File: src/rtl/bus_pkg.sv
// Shared definitions for the bus arbitration mux.
// Holds the mode encodings used by the top and by the testbench.
package bus_pkg;

  typedef enum logic {
    MODE_DIRECT = 1'b0,
    MODE_RR     = 1'b1
  } mode_e;

endpackage

File: src/rtl/rr_arbiter.sv
// Round-robin priority search with a last-granted pointer.
// The scan starts just after the pointer and wraps, so the pointer's own channel comes last.
module rr_arbiter #(
  parameter int CHANNELS = 32,
  parameter int SEL_W    = $clog2(CHANNELS)
) (
  input  logic                Clk,
  input  logic                Reset,
  input  logic [CHANNELS-1:0] Req,
  input  logic                enable,
  output logic [CHANNELS-1:0] Grant,
  output logic [SEL_W-1:0]    index
);

  logic [SEL_W-1:0] ptr_q, ptr_d;
  logic             found;
  int               idx;

  always_comb begin
    found = 1'b0;
    index = ptr_q;
    idx   = 0;
    Grant = '0;
    for (int k = 1; k <= CHANNELS; k++) begin
      idx = int'(ptr_q) + k;
      if (idx >= CHANNELS) idx = idx - CHANNELS;
      if (!found && Req[SEL_W'(idx)]) begin
        found = 1'b1;
        index = SEL_W'(idx);
      end
    end
    Grant[index] = found && enable;
  end

  // The pointer only advances on a grant that actually happens.
  assign ptr_d = (found && enable) ? index : ptr_q;

  always_ff @(posedge Clk) begin
    if (Reset) ptr_q <= SEL_W'(CHANNELS - 1);
    else       ptr_q <= ptr_d;
  end

endmodule

File: src/rtl/bus_arb_mux.sv
// Multi-channel arbiter/mux: direct or round-robin selection into a one-word output register.
// Grant is the combinational ready back to the sources; Result is a valid/ready skid-free stage.
module bus_arb_mux
  import bus_pkg::*;
#(
  parameter int WIDTH    = 16,
  parameter int CHANNELS = 32,
  parameter int SEL_W    = $clog2(CHANNELS)
) (
  input  logic                      Clk,
  input  logic                      Reset,
  input  logic                      Mode,
  input  logic [SEL_W-1:0]          Control,
  input  logic [CHANNELS-1:0]       Req,
  input  logic [CHANNELS*WIDTH-1:0] Data,
  output logic [CHANNELS-1:0]       Grant,
  output logic [WIDTH-1:0]          Result,
  output logic [SEL_W-1:0]          Result_Sel,
  output logic                      Result_Valid,
  input  logic                      Result_Ready
);

  logic [WIDTH-1:0]    result_q, result_d;
  logic [SEL_W-1:0]    sel_q, sel_d;
  logic                valid_q, valid_d;
  logic                load_en, rr_en, ctrl_in_range, any_grant;
  logic [CHANNELS-1:0] rr_grant;
  logic [SEL_W-1:0]    rr_index, grant_idx;
  int                  sel_base;

  assign load_en       = !valid_q || Result_Ready;
  assign ctrl_in_range = int'(Control) < CHANNELS;
  assign rr_en         = !Reset && load_en && (mode_e'(Mode) == MODE_RR);

  rr_arbiter #(
    .CHANNELS (CHANNELS),
    .SEL_W    (SEL_W)
  ) u_rr (
    .Clk    (Clk),
    .Reset  (Reset),
    .Req    (Req),
    .enable (rr_en),
    .Grant  (rr_grant),
    .index  (rr_index)
  );

  always_comb begin
    Grant     = '0;
    grant_idx = Control;
    if (!Reset) begin
      if (mode_e'(Mode) == MODE_RR) begin
        Grant     = rr_grant;
        grant_idx = rr_index;
      end else if (load_en && ctrl_in_range && Req[Control]) begin
        Grant[Control] = 1'b1;
      end
    end
  end

  assign any_grant = |Grant;
  assign sel_base  = int'(grant_idx) * WIDTH;

  always_comb begin
    result_d = result_q;
    sel_d    = sel_q;
    valid_d  = valid_q;
    if (load_en) begin
      valid_d = any_grant;
      if (any_grant) begin
        result_d = Data[sel_base +: WIDTH];
        sel_d    = grant_idx;
      end
    end
  end

  always_ff @(posedge Clk) begin
    if (Reset) begin
      result_q <= '0;
      sel_q    <= '0;
      valid_q  <= 1'b0;
    end else begin
      result_q <= result_d;
      sel_q    <= sel_d;
      valid_q  <= valid_d;
    end
  end

  assign Result       = result_q;
  assign Result_Sel   = sel_q;
  assign Result_Valid = valid_q;

endmodule
File: config.mk
export PLATFORM = ihp-sg13g2
export DESIGN_NAME = bus_arb_mux
export DESIGN_NICKNAME = d
export VERILOG_FILES = /design/src/rtl/bus_pkg.sv /design/src/rtl/rr_arbiter.sv /design/src/rtl/bus_arb_mux.sv
export SDC_FILE = /design/constraint.sdc
export NUM_CORES = 1
export LEC_CHECK = 0
export ABC_AREA = 1
export BUFFER_PORTS_ARGS = -buffer_cell sg13g2_buf_2
export CELL_PAD_IN_SITES_DETAIL_PLACEMENT = 0
export CELL_PAD_IN_SITES_GLOBAL_PLACEMENT = 1
export CORE_MARGIN = 25
export CORE_UTILIZATION = 33
export CTS_CLUSTER_SIZE = 7
export DETAILED_ROUTE_END_ITERATION = 8
export GPL_TIMING_DRIVEN = 0
export PLACE_DENSITY = 0.93
export SLEW_MARGIN = 5
export SYNTH_ARGS = -nofsm -noshare
export SYNTH_HDL_FRONTEND = slang
export SYNTH_SLANG_ARGS = --single-unit
File: constraint.sdc
create_clock -name Clk -period 4.4 [get_ports Clk]
set_input_delay 0.44 -clock Clk [delete_from_list [all_inputs] [get_ports Clk]]
set_output_delay 0.44 -clock Clk [all_outputs]
set_load 0.01 [all_outputs]
File: ihp-sg13g2_excerpts/config.mk
# Excerpt of ihp-sg13g2/config.mk
# The design's config.mk overrides what is set with ?=.
export DONT_USE_CELLS += \
sg13g2_lgcp_1 \
sg13g2_sighold \
sg13g2_slgcp_1 \
sg13g2_dfrbp_2
export CORE_MARGIN ?= 17.5
export PLACE_DENSITY ?= 0.65
export MIN_ROUTING_LAYER    ?= Metal2
export MAX_ROUTING_LAYER    ?= Metal5
File: ihp-sg13g2_excerpts/tech.lef
# Excerpt of ihp-sg13g2/lef/sg13g2_tech.lef
LAYER Metal1
  TYPE ROUTING ;
  DIRECTION HORIZONTAL ;
  PITCH 0.42 ;
  WIDTH 0.16 ;
END Metal1
LAYER Metal2
  TYPE ROUTING ;
  DIRECTION VERTICAL ;
  PITCH 0.48 ;
  WIDTH 0.20 ;
END Metal2
LAYER Metal3
  TYPE ROUTING ;
  DIRECTION HORIZONTAL ;
  PITCH 0.42 ;
  WIDTH 0.20 ;
END Metal3
LAYER Metal4
  TYPE ROUTING ;
  DIRECTION VERTICAL ;
  PITCH 0.48 ;
  WIDTH 0.20 ;
END Metal4
LAYER Metal5
  TYPE ROUTING ;
  DIRECTION HORIZONTAL ;
  PITCH 0.42 ;
  WIDTH 0.20 ;
END Metal5
# Excerpt of ihp-sg13g2/lef/sg13g2_stdcell.lef
SITE CoreSite
  CLASS CORE ;
  SIZE 0.48 BY 3.78 ;
END CoreSite
File: ihp-sg13g2_excerpts/setRC.tcl
# Excerpt of ihp-sg13g2/setRC.tcl
# Resistance in kohm and capacitance in pF, per um of wire. Final timing uses extracted values instead.
set_layer_rc -layer Metal2 -resistance 2.53519E-03 -capacitance 1.69121E-04
set_layer_rc -layer Metal3 -resistance 1.54329E-03 -capacitance 1.82832E-04
set_layer_rc -layer Metal4 -resistance 6.31424E-04 -capacitance 1.66454E-04
set_layer_rc -layer Metal5 -resistance 6.84051E-04 -capacitance 8.57431E-05
set_wire_rc -signal -resistance 2.07259E-03 -capacitance 1.73072E-04
set_wire_rc -clock -resistance 2.48603E-03 -capacitance 1.44812E-04
File: ihp-sg13g2_excerpts/cells.lib
/* An excerpt, not the whole library; the values are those that the flow read. Cells: for some kinds
   of gate, the type with the most total area after synthesis of run 1. Some cells of the worst
   setup path after layout of run 1 are included. Some of that path's arcs have their delay table,
   with only the index points near the path's slews and loads. The other tables are samples, cut to
   their first index points. Other cells, attributes and tables are omitted. */
/* ihp-sg13g2/lib/sg13g2_stdcell_typ_1p20V_25C.lib */
library (sg13g2_stdcell_typ_1p20V_25C) {
  delay_model : table_lookup;
  capacitive_load_unit (1,pf);
  leakage_power_unit : "1pW";
  time_unit : "1ns";
  voltage_unit : "1V";
  nom_temperature : 25;
  nom_voltage : 1.2;
  operating_conditions (sg13g2_stdcell_typ_1p20V_25C) {
    process : 1;
    temperature : 25;
    voltage : 1.2;
  }
  power_lut_template (POWER_7x7ds1) {
    variable_1 : input_transition_time;
    variable_2 : total_output_net_capacitance;
  }
  lu_table_template (TIMING_DELAY_7x7ds1) {
    variable_1 : input_net_transition;
    variable_2 : total_output_net_capacitance;
  }
  cell (sg13g2_a21oi_1) {
    area : 9.072;
    cell_leakage_power : 114.477;
    pin (Y) {
      direction : "output";
      function : "!((A1*A2)+B1)";
      max_capacitance : 0.3;
    }
    pin (A1) {
      direction : "input";
      capacitance : 0.00301392;
    }
    pin (A2) {
      direction : "input";
      capacitance : 0.00304949;
    }
    pin (B1) {
      direction : "input";
      capacitance : 0.00287829;
    }
  }
  cell (sg13g2_buf_1) {
    area : 7.2576;
    pin (X) {
      direction : "output";
      function : "A";
      max_capacitance : 0.3;
      timing () {
        related_pin : "A";
        timing_sense : positive_unate;
        timing_type : combinational;
        cell_fall (TIMING_DELAY_7x7ds1) {
          index_1 ("0.0186, 0.0966, 0.174");
          index_2 ("0.001, 0.0234, 0.039");
          values ( \
            "0.0526983, 0.107891, 0.142774", \
            "0.0854813, 0.142136, 0.177085", \
            "0.105421, 0.163464, 0.198522" \
          );
        }
      }
    }
    pin (A) {
      direction : "input";
      capacitance : 0.00226339;
    }
  }
  cell (sg13g2_dfrbpq_1) {
    area : 48.9888;
    cell_leakage_power : 510.516;
    pin (Q) {
      direction : "output";
      function : "IQ";
      max_capacitance : 0.3;
    }
    pin (CLK) {
      direction : "input";
      capacitance : 0.00276968;
    }
    pin (D) {
      direction : "input";
      capacitance : 0.00141962;
    }
    pin (RESET_B) {
      direction : "input";
      capacitance : 0.00508666;
    }
    ff (IQ,IQN) {
      clear : "RESET_B'";
      clocked_on : "CLK";
      next_state : "D";
    }
  }
  cell (sg13g2_dfrbpq_2) {
    area : 50.8032;
    pin (Q) {
      direction : "output";
      function : "IQ";
      max_capacitance : 0.6;
      timing () {
        related_pin : "CLK";
        timing_sense : non_unate;
        timing_type : rising_edge;
        cell_rise (TIMING_DELAY_7x7ds1) {
          index_1 ("0.0186, 0.0966");
          index_2 ("0.001, 0.0468");
          values ( \
            "0.167479, 0.239245", \
            "0.205028, 0.276785" \
          );
        }
      }
    }
    pin (CLK) {
      direction : "input";
      capacitance : 0.00277906;
    }
    pin (D) {
      direction : "input";
      capacitance : 0.00142328;
    }
    pin (RESET_B) {
      direction : "input";
      capacitance : 0.00513072;
    }
    ff (IQ,IQN) {
      clear : "RESET_B'";
      clocked_on : "CLK";
      next_state : "D";
    }
  }
  cell (sg13g2_inv_16) {
    area : 34.4736;
    pin (Y) {
      direction : "output";
      function : "!(A)";
      max_capacitance : 4.8;
      timing () {
        related_pin : "A";
        timing_sense : negative_unate;
        timing_type : combinational;
        cell_fall (TIMING_DELAY_7x7ds1) {
          index_1 ("0.0186, 0.0966");
          index_2 ("0.001, 0.3744");
          values ( \
            "0.0189125, 0.0758374", \
            "0.0346355, 0.121172" \
          );
        }
      }
    }
    pin (A) {
      direction : "input";
      capacitance : 0.0435406;
    }
  }
  cell (sg13g2_nand2_1) {
    area : 7.2576;
    cell_leakage_power : 81.2456;
    pin (Y) {
      direction : "output";
      function : "!(A*B)";
      max_capacitance : 0.3;
      internal_power () {
        related_pin : "B";
        rise_power (POWER_7x7ds1) {
          index_1 ("0.0186, 0.0966");
          index_2 ("0.001, 0.0234");
          values ( \
            "0.00191815, 0.00206323", \
            "0.00176814, 0.00192937" \
          );
        }
      }
    }
    pin (A) {
      direction : "input";
      capacitance : 0.00288593;
    }
    pin (B) {
      direction : "input";
      capacitance : 0.00297812;
    }
  }
  cell (sg13g2_nand2_2) {
    area : 10.8864;
    pin (Y) {
      direction : "output";
      function : "!(A*B)";
      max_capacitance : 0.6;
      timing () {
        related_pin : "A";
        timing_sense : negative_unate;
        timing_type : combinational;
        cell_rise (TIMING_DELAY_7x7ds1) {
          index_1 ("0.0186, 0.0966");
          index_2 ("0.001, 0.0468");
          values ( \
            "0.0204448, 0.0866931", \
            "0.0389719, 0.129352" \
          );
        }
      }
    }
    pin (A) {
      direction : "input";
      capacitance : 0.00559162;
    }
    pin (B) {
      direction : "input";
      capacitance : 0.00571313;
    }
  }
  cell (sg13g2_nor2_2) {
    area : 10.8864;
    pin (Y) {
      direction : "output";
      function : "!(A+B)";
      max_capacitance : 0.3;
      timing () {
        related_pin : "A";
        timing_sense : negative_unate;
        timing_type : combinational;
        cell_fall (TIMING_DELAY_7x7ds1) {
          index_1 ("0.0186, 0.0966");
          index_2 ("0.001, 0.0234");
          values ( \
            "0.0236448, 0.0508169", \
            "0.0488899, 0.091966" \
          );
        }
      }
    }
    pin (A) {
      direction : "input";
      capacitance : 0.00580332;
    }
    pin (B) {
      direction : "input";
      capacitance : 0.00560432;
    }
  }
  cell (sg13g2_nor2b_1) {
    area : 9.072;
    cell_leakage_power : 130.258;
    pin (Y) {
      direction : "output";
      function : "!(A+!B_N)";
      max_capacitance : 0.3;
    }
    pin (A) {
      direction : "input";
      capacitance : 0.00292348;
    }
    pin (B_N) {
      direction : "input";
      capacitance : 0.00226593;
    }
  }
  cell (sg13g2_o21ai_1) {
    area : 9.072;
    cell_leakage_power : 126.64;
    pin (Y) {
      direction : "output";
      function : "!((A1+A2)*B1)";
      max_capacitance : 0.3;
    }
    pin (A1) {
      direction : "input";
      capacitance : 0.00337155;
    }
    pin (A2) {
      direction : "input";
      capacitance : 0.0033406;
    }
    pin (B1) {
      direction : "input";
      capacitance : 0.00320963;
    }
  }
}
; Word-level counts from Yosys, hierarchy flattened
; Index checks and enable logic that the tools add are counted.
[word_totals]
reg_bits = 27
in_bits = 553
output_inout_bits = 54
wordCells = 414
[classes]
addsub = 64
n_lt_le_gt_ge = 68
shift = 1
n_mux = 203
n_bitwise = 1
n_reduce_logical = 73
[op_table]
columns = cell, n
row1 = 512-bit by 10-bit variable part select with 16-bit output, 1
row2 = 5-bit two-way mux, 66
row3 = "5-bit by 7-bit less-than comparator with 1-bit output, second input constant", 32
row4 = "6-bit >= comparator, second input constant", 31
row5 = 1-bit binary-select mux with 5-bit select, 33
row6 = "5-bit by 1-bit subtractor with 5-bit output, second input constant", 32
row7 = 1-bit two-way mux, 99
row8 = "5-bit by 5-bit adder with 6-bit output, second input constant", 16
row9 = 32-bit two-way mux, 3
row10 = "5-bit by 4-bit adder with 6-bit output, second input constant", 8
row11 = 1-bit logical AND, 37
row12 = 1-bit logical NOT, 33
row13 = 32-bit bitwise AND, 1
row14 = 32-bit OR reduction, 1
row15 = "5-bit by 3-bit adder with 6-bit output, second input constant", 4
row16 = "5-bit by 2-bit adder with 6-bit output, second input constant", 2
row17 = "5-bit by 6-bit less-than comparator with 1-bit output, second input constant", 2
row18 = 1-bit demux with 5-bit select, 2
row19 = "5-bit by 1-bit >= comparator with 1-bit output, second input constant", 2
row20 = "5-bit by 6-bit adder with 7-bit output, second input constant", 1
row21 = "7-bit by 6-bit >= comparator with 1-bit output, second input constant", 1
row22 = "5-bit by 1-bit adder with 6-bit output, second input constant", 1
row23 = 2-bit AND reduction, 1
row24 = 1-bit logical OR, 1

; Longest topological paths before layout
; Gate-level depths: netlist of run 1.
[depth]
word_depth = 109
ltp_mapped = 64
ltp_nobuf = 59

; Hierarchy
; From an unflattened synthesis of run 1, not the netlist that was laid out.
[unflattened]
hier_cells = 2465
hier_area_um2 = 22540.9
[by_module_without_submodules]
columns = mod, n_inst, cells_per_inst, area_per_inst_um2, seq_area_each_um2
row1 = bus_arb_mux, 1, 1544, 14440.1, 1077.8
row2 = rr_arbiter, 1, 921, 8100.8, 244.9

; Worst setup path after synthesis of run 1
; Ideal clock, no wire load.
[synth_path]
path_kind = register to register
from = register u_rr.ptr_q[0]
to = register result_q[7], in the netlist Result[7]
setup_time_ns = 0.118
t_arrival_ns = 4.393
required_ns = 4.282
setup_slack_ns = -0.111
path_stages_with_launch = 58
n_path_buf = 13
synth_period_minus_slack_ns = 4.511
cell_sequence = dfrbpq_1 buf_8 buf_16 xnor2_1 buf_8 buf_8 nand2_2 nand3_1 nand3_1 nand3_1 nand2_2 nor2_2 buf_8 nand3_1 nor2_2 nand2b_2 nor2b_2 buf_4 (+22 left out) buf_4 nand2_2 xnor2_1 nor2_1 nor2b_1 buf_8 nand4_1 nand2_2 nand2_1 nand2_2 nor2_2 nand2_2 nor2_2 nand2_2 buf_8 buf_8 nand2_1 nor2b_2
[synth_via]
elab_chain_len = 109
elab_cells_between_ends = 364
classes_between = add/sub (64) / order compare (34) / shift (1) / mux (198) / bitwise (1) / reduce/logical (66)
[synth_rtl]
columns = element, line_no
row1 = from (decl), rr_arbiter.sv:15  ; logic [SEL_W-1:0] ptr_q, ptr_d;
row2 = from (signal assigned), rr_arbiter.sv:39  ; if (Reset) ptr_q <= SEL_W'(CHANNELS - 1);
row3 = from (signal assigned), rr_arbiter.sv:40  ; else ptr_q <= ptr_d;
row4 = 5-bit by 1-bit adder with 6-bit output, rr_arbiter.sv:25  ; idx = int'(ptr_q) + k;
row5 = 5-bit by 1-bit subtractor with 5-bit output / 6-bit >= comparator (equally long branches), rr_arbiter.sv:26  ; if (idx >= CHANNELS) idx = idx - CHANNELS;
row6 = 5-bit two-way mux, rr_arbiter.sv:26
row7 = 1-bit binary-select mux with 5-bit select, rr_arbiter.sv:27  ; if (!found && Req[SEL_W'(idx)]) begin
row8 = 1-bit two-way mux (implied by the code) (2 in a row), rr_arbiter.sv:27
row9 = 1-bit two-way mux, rr_arbiter.sv:27
row10 = 1-bit logical NOT, rr_arbiter.sv:27
row11 = 1-bit logical AND, rr_arbiter.sv:27
row12 = (+92 left out), --
row13 = 1-bit logical AND, rr_arbiter.sv:32  ; Grant[index] = found && enable;
row14 = 1-bit two-way mux (implied by the code), rr_arbiter.sv:32
row15 = 1-bit demux with 5-bit select, rr_arbiter.sv:32
row16 = 32-bit bitwise AND (no source line), --
row17 = 32-bit two-way mux, bus_arb_mux.sv:51  ; if (mode_e'(Mode) == MODE_RR) begin
row18 = 32-bit two-way mux, bus_arb_mux.sv:50  ; if (!Reset) begin
row19 = 32-bit OR reduction, bus_arb_mux.sv:60  ; assign any_grant = |Grant;
row20 = 2-bit AND reduction (no source line), --
row21 = to (signal assigned), bus_arb_mux.sv:82  ; result_q <= result_d;
row22 = to (decl), bus_arb_mux.sv:23  ; logic [WIDTH-1:0] result_q, result_d;
; Parallel ways exist; a longest one is shown, timed or not. The select of a mux whose other input is x is not followed.
; A chain may end at the register's enable or synchronous reset.

; Worst setup path after layout of run 1
[layout_path]
from = register u_rr.ptr_q[0]
to = register sel_q[0], in the netlist Result_Sel[0]
[layout_via]
elab_chain_len = 109
elab_cells_between_ends = 363
classes_between = add/sub (64) / order compare (34) / mux (198) / bitwise (1) / reduce/logical (66)
[layout_rtl]
columns = element, line_no
row1 = 5-bit by 1-bit adder with 6-bit output, rr_arbiter.sv:25
row2 = 5-bit by 1-bit subtractor with 5-bit output / 6-bit >= comparator (equally long branches), rr_arbiter.sv:26
row3 = 5-bit two-way mux, rr_arbiter.sv:26
row4 = 1-bit binary-select mux with 5-bit select, rr_arbiter.sv:27
row5 = 1-bit two-way mux (implied by the code) (2 in a row), rr_arbiter.sv:27
row6 = 1-bit two-way mux, rr_arbiter.sv:27
row7 = 1-bit logical NOT, rr_arbiter.sv:27
row8 = 1-bit logical AND, rr_arbiter.sv:27
row9 = (+92 left out), --
row10 = 1-bit logical AND, rr_arbiter.sv:32
row11 = 1-bit two-way mux (implied by the code), rr_arbiter.sv:32
row12 = 1-bit demux with 5-bit select, rr_arbiter.sv:32
row13 = 32-bit bitwise AND (no source line), --
row14 = 32-bit two-way mux, bus_arb_mux.sv:51
row15 = 32-bit two-way mux, bus_arb_mux.sv:50
row16 = 32-bit OR reduction, bus_arb_mux.sv:60
row17 = 2-bit AND reduction (no source line), --
row18 = to (signal assigned), bus_arb_mux.sv:83  ; sel_q <= sel_d;
row19 = to (decl), bus_arb_mux.sv:24  ; logic [SEL_W-1:0] sel_q, sel_d;
; Parallel ways exist; a longest one is shown, timed or not. The select of a mux whose other input is x is not followed.

; Cells and area after synthesis of run 1, for the excerpt's cell types
[synth_cell_usage]
columns = lib_cell, n, total_area_um2
row1 = nand2_1, 600, 4354.6
row2 = a21oi_1, 284, 2576.4
row3 = o21ai_1, 231, 2095.6
row4 = nor2b_1, 183, 1660.2
row5 = dfrbpq_1, 27, 1322.7
row6 = nand2_2, 70, 762.0
row7 = nor2_2, 28, 304.8
row8 = buf_1, 26, 188.7
row9 = inv_16, 1, 34.5
row10 = other types (27), 1008, 9869.4
row11 = total, 2458, 23169.0

; Worst setup path after layout of run 1, arc by arc
; With extracted wires. A load is pins plus wire; the timer also models wire resistance, so a delay can differ from the table's value at that load.
[layout_launch]
path_kind = register to register
launch_clk_at_ns = 0.1480
[layout_arcs]
columns = lib_cell, arc, edge_in_out, wire_delay_in_ns, input_transition_ns, load_pF, cell_delay_ns, out_arrival_ns
row1 = dfrbpq_2, CLK->Q, rise->rise, 0.0000, 0.0316, 0.0251, 0.2113, 0.3592
row2 = buf_16, A->X, rise->rise, 0.0004, 0.0624, 0.0334, 0.0834, 0.4430
row3 = buf_16, A->X, rise->rise, 0.0012, 0.0240, 0.1225, 0.0785, 0.5227
row4 = inv_16, A->Y, rise->fall, 0.0088, 0.0464, 0.0276, 0.0292, 0.5608
row5 = buf_16, A->X, fall->fall, 0.0006, 0.0174, 0.0448, 0.0702, 0.6315
row6 = buf_16, A->X, fall->fall, 0.0005, 0.0239, 0.0217, 0.0693, 0.7013
row7 = buf_16, A->X, fall->fall, 0.0003, 0.0202, 0.0572, 0.0734, 0.7751
row8 = nand2_2, A->Y, fall->rise, 0.0014, 0.0261, 0.0074, 0.0317, 0.8082
row9 = nand3_1, A->Y, rise->fall, 0.0000, 0.0339, 0.0096, 0.1023, 0.9106
row10 = buf_1, A->X, fall->fall, 0.0000, 0.1013, 0.0068, 0.1013, 1.0119
row11 = buf_1, A->X, fall->fall, 0.0001, 0.0324, 0.0035, 0.0646, 1.0766
row12 = buf_1, A->X, fall->fall, 0.0000, 0.0214, 0.0035, 0.0600, 1.1366
row13 = (+45 left out), --, --, --, --, --, --, --
row14 = nand2_1, A->Y, fall->rise, 0.0001, 0.0729, 0.0095, 0.0672, 4.5983
row15 = nand2_2, A->Y, rise->fall, 0.0002, 0.0620, 0.0126, 0.0678, 4.6662
row16 = nand2_1, B->Y, fall->rise, 0.0001, 0.0756, 0.0071, 0.0661, 4.7324
row17 = nor2_2, A->Y, rise->fall, 0.0000, 0.0506, 0.0060, 0.0416, 4.7740
row18 = nand2_2, A->Y, fall->rise, 0.0001, 0.0262, 0.0062, 0.0300, 4.8041
row19 = nor2_2, A->Y, rise->fall, 0.0000, 0.0296, 0.0220, 0.0546, 4.8587
row20 = buf_2, A->X, fall->fall, 0.0002, 0.0450, 0.0143, 0.0912, 4.9502
row21 = buf_8, A->X, fall->fall, 0.0002, 0.0346, 0.0141, 0.0752, 5.0257
row22 = buf_1, A->X, fall->fall, 0.0001, 0.0213, 0.0189, 0.0979, 5.1237
row23 = nand3_1, A->Y, fall->rise, 0.0003, 0.0667, 0.0042, 0.0511, 5.1751
row24 = nand2_1, A->Y, rise->fall, 0.0000, 0.0395, 0.0047, 0.0524, 5.2276
row25 = nor2_1, B->Y, fall->rise, 0.0000, 0.0564, 0.0038, 0.0639, 5.2914
[layout_capture]
t_arrival_ns = 5.2915
required_ns = 4.4240
setup_slack_ns = -0.8674

==> impl_metrics.tcl, run 1 <==
set metrics [dict create \
    outcome "finished with violations" \
    violations "negative setup slack" \
    via_count 22280 \
    num_rows 69 \
    taps 0 \
    crit_start "u_rr.ptr_q[0]" \
    setup_ws_ps -867.4 \
    place.gp.congestion 0.7623 \
    fin_nets 4049 \
    numCtsBuffers 5 \
    cp_num_buf_inv 21 \
    cap_violations 0 \
    hp-class "reg -> reg" \
    via_per_inst 6.371 \
    stdcell_area_um2 35980 \
    clock_latency_ps 150 \
    ys_ff_latch 27 \
    hold_buffers 0 \
    coreArea_um2 68980 \
    drtAntennaViolNets 0 \
    cts_htree_levels 2 \
    worst_path_most_repeated_cell "nand2_2" \
    worstPathRequired_ps 4420 \
    clock-sinks 27 \
    worstSetupPathType "reg -> reg" \
    clkTransAtPathRegs_ps 30 \
    fillerInstances 4346 \
    ys_warn_count 1 \
    drv_fanout 0 \
    cpMaxStageDelayCell "dfrbpq_2" \
    hold_viol 0 \
    seq_area_frac_synth 0.05709 \
    cts_tree "done" \
    first_global_vias 20850 \
    crit_path_max_fanout 8 \
    maxSlewViolCount 0 \
    io_buffers 600 \
    die-area_um2 99210 \
    reg2reg_from "u_rr.ptr_q[0]" \
    syn_avg_cell_area_um2 9.426 \
    ir_worst_vdd_uv 15320 \
    drive_gt1_frac 0.3774 \
    dpl_cell_area_um2 30100 \
    cp_data_arrival_time_ps 5290 \
    layout.cells.non_filler 3497 \
    grt_pass1_wl_um 181500 \
    cts_buffer_depth 2 \
    wl_per_cell_um 38.54 \
    place_inst 3235 \
    synthTopCellsByArea "nand2_1 19%, a21oi_1 11%, o21ai_1 9.0%" \
    die_w_um 315.0 \
    pin_count 607 \
    overflow 0 \
    min_period_ps 5267 \
    powerDensity_nw_per_um2 289.6 \
    hold_path_startpoint "Result_Sel[4]" \
    finalCritPeriodShare 1.197 \
    tightest_slew_ps 484.4 \
    grt_usage 0.1725 \
    hpwlAfterDp_um 114300 \
    crit_family "simple AND/OR/NAND/NOR gates" \
    cts_root_buffer "buf_8" \
    fmax_mhz 189.8 \
    synth_top_flop_cell "dfrbpq_1" \
    pre_cts_slack_ps -2833 \
    yosysTopAreaCellShare 0.1879 \
    grt_setup_unrepaired "yes" \
    chipHeight_um 315.0 \
    start_kind "register" \
    final.setup_skew_ps 2.329 \
    setup_viol 54 \
    worst_hold_slack_ps 321.2 \
    grt_max_degree 9 \
    netlist_instances 2458 \
    crit_path_max_incr_delay_ps 210 \
    start_util 0.3359 \
    drt-initial-drc-count 2702 \
    syn-cell-area_um2 23170 \
    drt-pass1-iter-count 5 \
    p_leak_nw 2337 \
    grt_antenna_before_repair 2 \
    slew_headroom 0.8068 \
    wirelength_um 134800 \
    ys_types 36 \
    end_kind "register" \
    synth_largest_area_cell "nand2_1" \
    drcViolationCount 0 \
    syn2layout_area_growth_pct 55.27 \
]
-- worst paths after layout --
path              endpoint  slack (ps)  cells after the start
min          Result_Sel[4]         320                      2
max          Result_Sel[0]        -870                     68
min reg2reg  Result_Sel[4]         320                      2
max reg2reg  Result_Sel[0]        -870                     68
-- cell type report --
cell class	count	area, um^2	area share
multi-input cells	2010	18650	0.5184
repair buffers	1011	10900	0.3031
plain buffers	187	3366	0.09355
inverters	227	1401	0.03893
flip-flops and latches	27	1326	0.03687
tie cells	27	196.0	0.005447
clock buffers	5	117.9	0.003278
diodes	2	10.89	0.0003026
clock inverters	1	5.443	0.0001513
-- Yosys cell counts, types with 3 or more instances --
| cell | instances |
|---|---|
| nand2_1 | 600 |
| a21oi_1 | 284 |
| o21ai_1 | 231 |
| nand3_1 | 213 |
| inv_1 | 205 |
| nor2b_1 | 183 |
| nor2_1 | 142 |
| nand2_2 | 70 |
| buf_4 | 69 |
| nand2b_1 | 66 |
| buf_2 | 53 |
| buf_8 | 42 |
| and2_1 | 34 |
| mux2_1 | 31 |
| nor2_2 | 28 |
| dfrbpq_1 | 27 |
| buf_1 | 26 |
| a22oi_1 | 24 |
| nand4_1 | 22 |
| nor3_1 | 19 |
| xnor2_1 | 18 |
| inv_2 | 16 |
| nor2b_2 | 12 |
| a21o_1 | 8 |
| nand3b_1 | 7 |
| nor3_2 | 6 |
| a21oi_2 | 4 |
| inv_4 | 4 |
| and3_1 | 3 |
| buf_16 | 3 |
| nor4_1 | 3 |
-- power by group --
group | switching [mW] | internal, mW
sequential | 0.0208 | 0.446
combinational | 5.19 | 4.61
clock | 0.0649 | 0.0848
total | 5.27 | 5.14
-- stage by stage --
step / TNS (ps) / total power [mW] / util
final: -41590 / 10.42 / 0.5215
after global routing: -57460 / 11.05 / 0.5215
after CTS: -38410 / 9.545 / 0.5074
after detailed placement: -105520 / 7.586 / 0.4364
after global placement: -41860 / 7.193 / 0.4205
after floorplan: -791.4 / 5.368 / -
-- worst reg2reg max path, delay by kind of cell, from the launching register on --
kind	cells	stage delay [ps]
compound gates	1	130
simple gates	45	3000
flops	1	210
buf+inv	21	1680
mux	1	120
-- cells in the final DEF (no fill, tap or decap), drive strengths merged --
master | synthesis | routed
a21o | 8 | 8
a21oi | 288 | 288
a22oi | 24 | 24
and2 | 34 | 34
and3 | 3 | 3
antennanp | 0 | 2
buf | 193 | 1203
dfrbpq | 27 | 27
inv | 227 | 228
mux2 | 31 | 31
nand2 | 670 | 670
nand2b | 67 | 67
nand3 | 213 | 213
nand3b | 7 | 7
nand4 | 22 | 22
nor2 | 170 | 170
nor2b | 195 | 195
nor3 | 25 | 25
nor4 | 3 | 3
o21ai | 231 | 231
or2 | 1 | 1
tiehi | 1 | 27
xnor2 | 18 | 18
-- routing by layer --
metal | up-vias | routed length (um) | track usage | share of wire
Metal1 | 9993 | - | - | -
Metal2 | 10280 | 53060 | 0.3779 | 0.39
Metal3 | 1905 | 61340 | 0.2829 | 0.46
Metal4 | 103 | 18740 | 0.03564 | 0.14
Metal5 | - | 1640 | 0.005377 | 0.012
-- registers in the layout, summed over array words and instances (netlist names) --
| register | flops |
|---|---|
| Result | 16 |
| Result_Sel | 5 |
| u_rr.ptr_q | 5 |
| Result_Valid | 1 |
-- timing repair --
| action | in CTS | in global routing |
|---|---|---|
| gates resized for setup | 477 | 191 |
| endpoints found under the setup margin | 59 | 59 |
| pin swaps | 144 | 126 |
| setup buffers | 273 | 76 |
-- cells by family (layout without fill, tap and decap cells) --
group | Yosys count | in the layout | synth area share
and+or+nand+nor | 1410 | 1410 | 0.5092
AOI/OAI and AO/OA | 551 | 551 | 0.2198
buffers and inverters | 420 | 1431 | 0.1781
muxes | 31 | 31 | 0.02428
DFF | 27 | 27 | 0.05709
xor gates and xnor gates | 18 | 18 | 0.01128
other | 1 | 29 | 0.0003132
No activity file was read; power rests on OpenSTA's default activity.
==> run 2: changes to the inputs <==
Settings changed: ABC_AREA 1 to 0, CORE_ASPECT_RATIO set to 1.2, CORE_UTILIZATION 33 to 38.
==> run 2 against run 1 <==
  * The run now ends clean
  * Maximum frequency grew 22%
  * Clock-buffer cell count is the same
  * Design area shrank 3.8%
  * Via count shrank 14%
  * Critical path depth shrank 36
  * Area after synthesis grew 12%
  * Wire length shrank 4.4%
  * Flip-flop and latch count is the same
  * Core utilization shrank 0.86 points
  * Worst hold slack gained 5.5 ps
  * Sequential share of layout area grew 0.14 points
  * Register-to-register slack gained 950 ps
  * Critical path type unchanged
  * Largest cell class unchanged
  * Highest routed layer unchanged
==> impl_metrics.tcl, run 2 <==
set metrics [dict create \
    crit_path_max_fanout 8 \
    final_common_cell "buf_2" \
    grt_max_degree 9 \
    die-area_um2 97270 \
    slew_headroom 0.8194 \
    register_area_um2 1325 \
    layout_common_cells "689 x buf_2, 250 x buf_1, 233 x mux4_1" \
    coreArea_um2 67500 \
    ys_warn_count 1 \
    yosysTopAreaCellShare 0.3411 \
    syn_avg_cell_area_um2 15.36 \
    wl_per_cell_um 50.97 \
    multiInputGateArea_um2 20950 \
    cap_violations 0 \
    start_util 0.3856 \
    cts_tree "done" \
    tightest_slew_ps 452.7 \
    maxSlewViolCount 0 \
    synthTopCellsByArea "mux4_1 34%, mux2_1 13%, dfrbpq_1 5.1%" \
    overflow 0 \
    grt_pass1_wl_um 169600 \
    hpwlAfterDp_um 113800 \
    crit_path_max_incr_delay_ps 290 \
    syn-cell-area_um2 26030 \
    final.setup_skew_ps 2.215 \
    end_kind "register" \
    worst_path_most_repeated_cell "buf_8" \
    syn2layout_area_growth_pct 33.02 \
    holdPathStages 2 \
    fin_nets 3083 \
    via_per_inst 7.592 \
    cts_root_buffer "buf_16" \
    synth_top_flop_cell "dfrbpq_1" \
    ys_types 41 \
    clock_latency_ps 140 \
    clock-sinks 27 \
    num_rows 75 \
    via_count 19200 \
    wirelength_um 128900 \
    drive_gt1_frac 0.3586 \
    outcome "complete, no violations" \
    synthMostInstantiatedCell "mux4_1" \
    largest_reg_flops 16 \
    die_w_um 288.9 \
    fmax_mhz 231.4 \
    cpMaxStageDelayCell "mux4_1" \
    drcViolationCount 0 \
    chipHeight_um 336.7 \
    reg2reg_from "u_rr.ptr_q[0]" \
    hp-class "reg -> reg" \
    seq_area_frac_synth 0.05083 \
    netlist_instances 1694 \
    fillerInstances 3779 \
    worstSetupPathType "reg -> reg" \
    synth_largest_area_cell "mux4_1" \
    rr_worst_depth 32 \
    clkTransAtPathRegs_ps 20 \
    cp_data_arrival_time_ps 4350 \
    setup_viol 0 \
    start_kind "register" \
    finalCritPeriodShare 0.9821 \
    first_global_vias 18070 \
    drt-pass1-iter-count 5 \
    pin_count 607 \
    worst_hold_slack_ps 326.7 \
    ys_ff_latch 27 \
    synthTopCellsByCount "233 x mux4_1, 187 x mux2_1, 116 x buf_1" \
    drt-initial-drc-count 2412 \
    numCtsBuffers 5 \
    drtAntennaViolNets 0 \
    worstHoldEndpoint "Result_Sel[1]" \
    hold_viol 0 \
    grt_usage 0.1625 \
    cts_buffer_depth 2 \
    drv_fanout 0 \
    hold_path_startpoint "Result_Sel[1]" \
    place.gp.congestion 0.7633 \
    r2r_slack_ps 80 \
    num_antenna_cells 0 \
    worstPathRequired_ps 4430 \
    io_buffers 569 \
    grt_antenna_before_repair 1 \
    reg2reg_to "Result[3]" \
    taps 0 \
    min_period_ps 4321 \
    cts_htree_levels 2 \
]
run 2: worst max-delay path by stage:
stage / depth (start not counted) / from / end / slack, ps
after global routing: 31 / u_rr.ptr_q[2] / Result[3] / -40
after floorplan: 27 / Req[22] / Result[10] / 910
after detailed placement: 34 / u_rr.ptr_q[1] / Result[3] / -1820
final: 32 / u_rr.ptr_q[0] / Result[3] / 80
after CTS: 32 / u_rr.ptr_q[1] / Result[3] / -3
after global placement: 26 / u_rr.ptr_q[1] / Result[1] / 60
run 2: metrics by stage:
step | instance area (um^2) | setup slack (ps) | setup TNS, ps | util | std cells
4_1_cts | 33550 | -2.853 | -2.853 | 0.4970 | 2481
3_3_place_gp | 31380 | 59.32 | 0 | 0.4649 | 2289
2_1_floorplan | 26210 | 907.8 | 0 | - | 1720
5_1_grt | 34620 | -35.56 | -315.9 | 0.5129 | 2529
3_5_place_dp | 32340 | -1818 | -52320 | 0.4792 | 2422
6_report | 34620 | 78.75 | 0 | 0.5129 | 2529
run 2: metal layers:
metal	GRT usage	wire length (um)	vias to the layer above
Metal1	-	-	8244
Metal2	0.3605	55360	9182
Metal3	0.2561	55500	1671
Metal4	0.04312	16270	104
Metal5	0.005308	1772	-
run 2: cell type report:
cell class,instances,area share
Tie cell,27,0.005660
Inverter,98,0.01599
Multi-Input combinational cell,1283,0.6051
Clock buffer,5,0.006551
Timing Repair Buffer,807,0.2273
Buffer,281,0.1009
Sequential cell,27,0.03826
Clock inverter,1,0.0001572
run 2: kinds of logic after synthesis:
| logic type | Yosys count | share of synthesized area |
|---|---|---|
| AOI/OAI and AO/OA | 286 | 0.1162 |
| buffers and inverters | 383 | 0.1512 |
| DFF | 27 | 0.05083 |
| muxes | 423 | 0.4738 |
| and+or+nand+nor | 551 | 0.1948 |
| other | 1 | 0.0002789 |
| xor gates and xnor gates | 23 | 0.01283 |
run 2: timing repair:
item	4_1_cts	5_1_grt
pin swaps	24	53
endpoints found under the setup margin	56	53
hold buffers	0	0
resized for setup	135	106
hold endpoints to repair	0	0
setup buffers	53	55
run 2: worst max-delay path, delay by kind of cell, from the launching register on:
kind / cells / cell delay (ps)
muxes: 7 / 1360
and+or+nand+nor: 6 / 670
AOI/OAI and AO/OA: 2 / 180
buffers and inverters: 17 / 1830
DFF: 1 / 180
Power of run 2 is not shown: default switching activity piles up to over one toggle a cycle in this logic, so the estimate is an artifact.
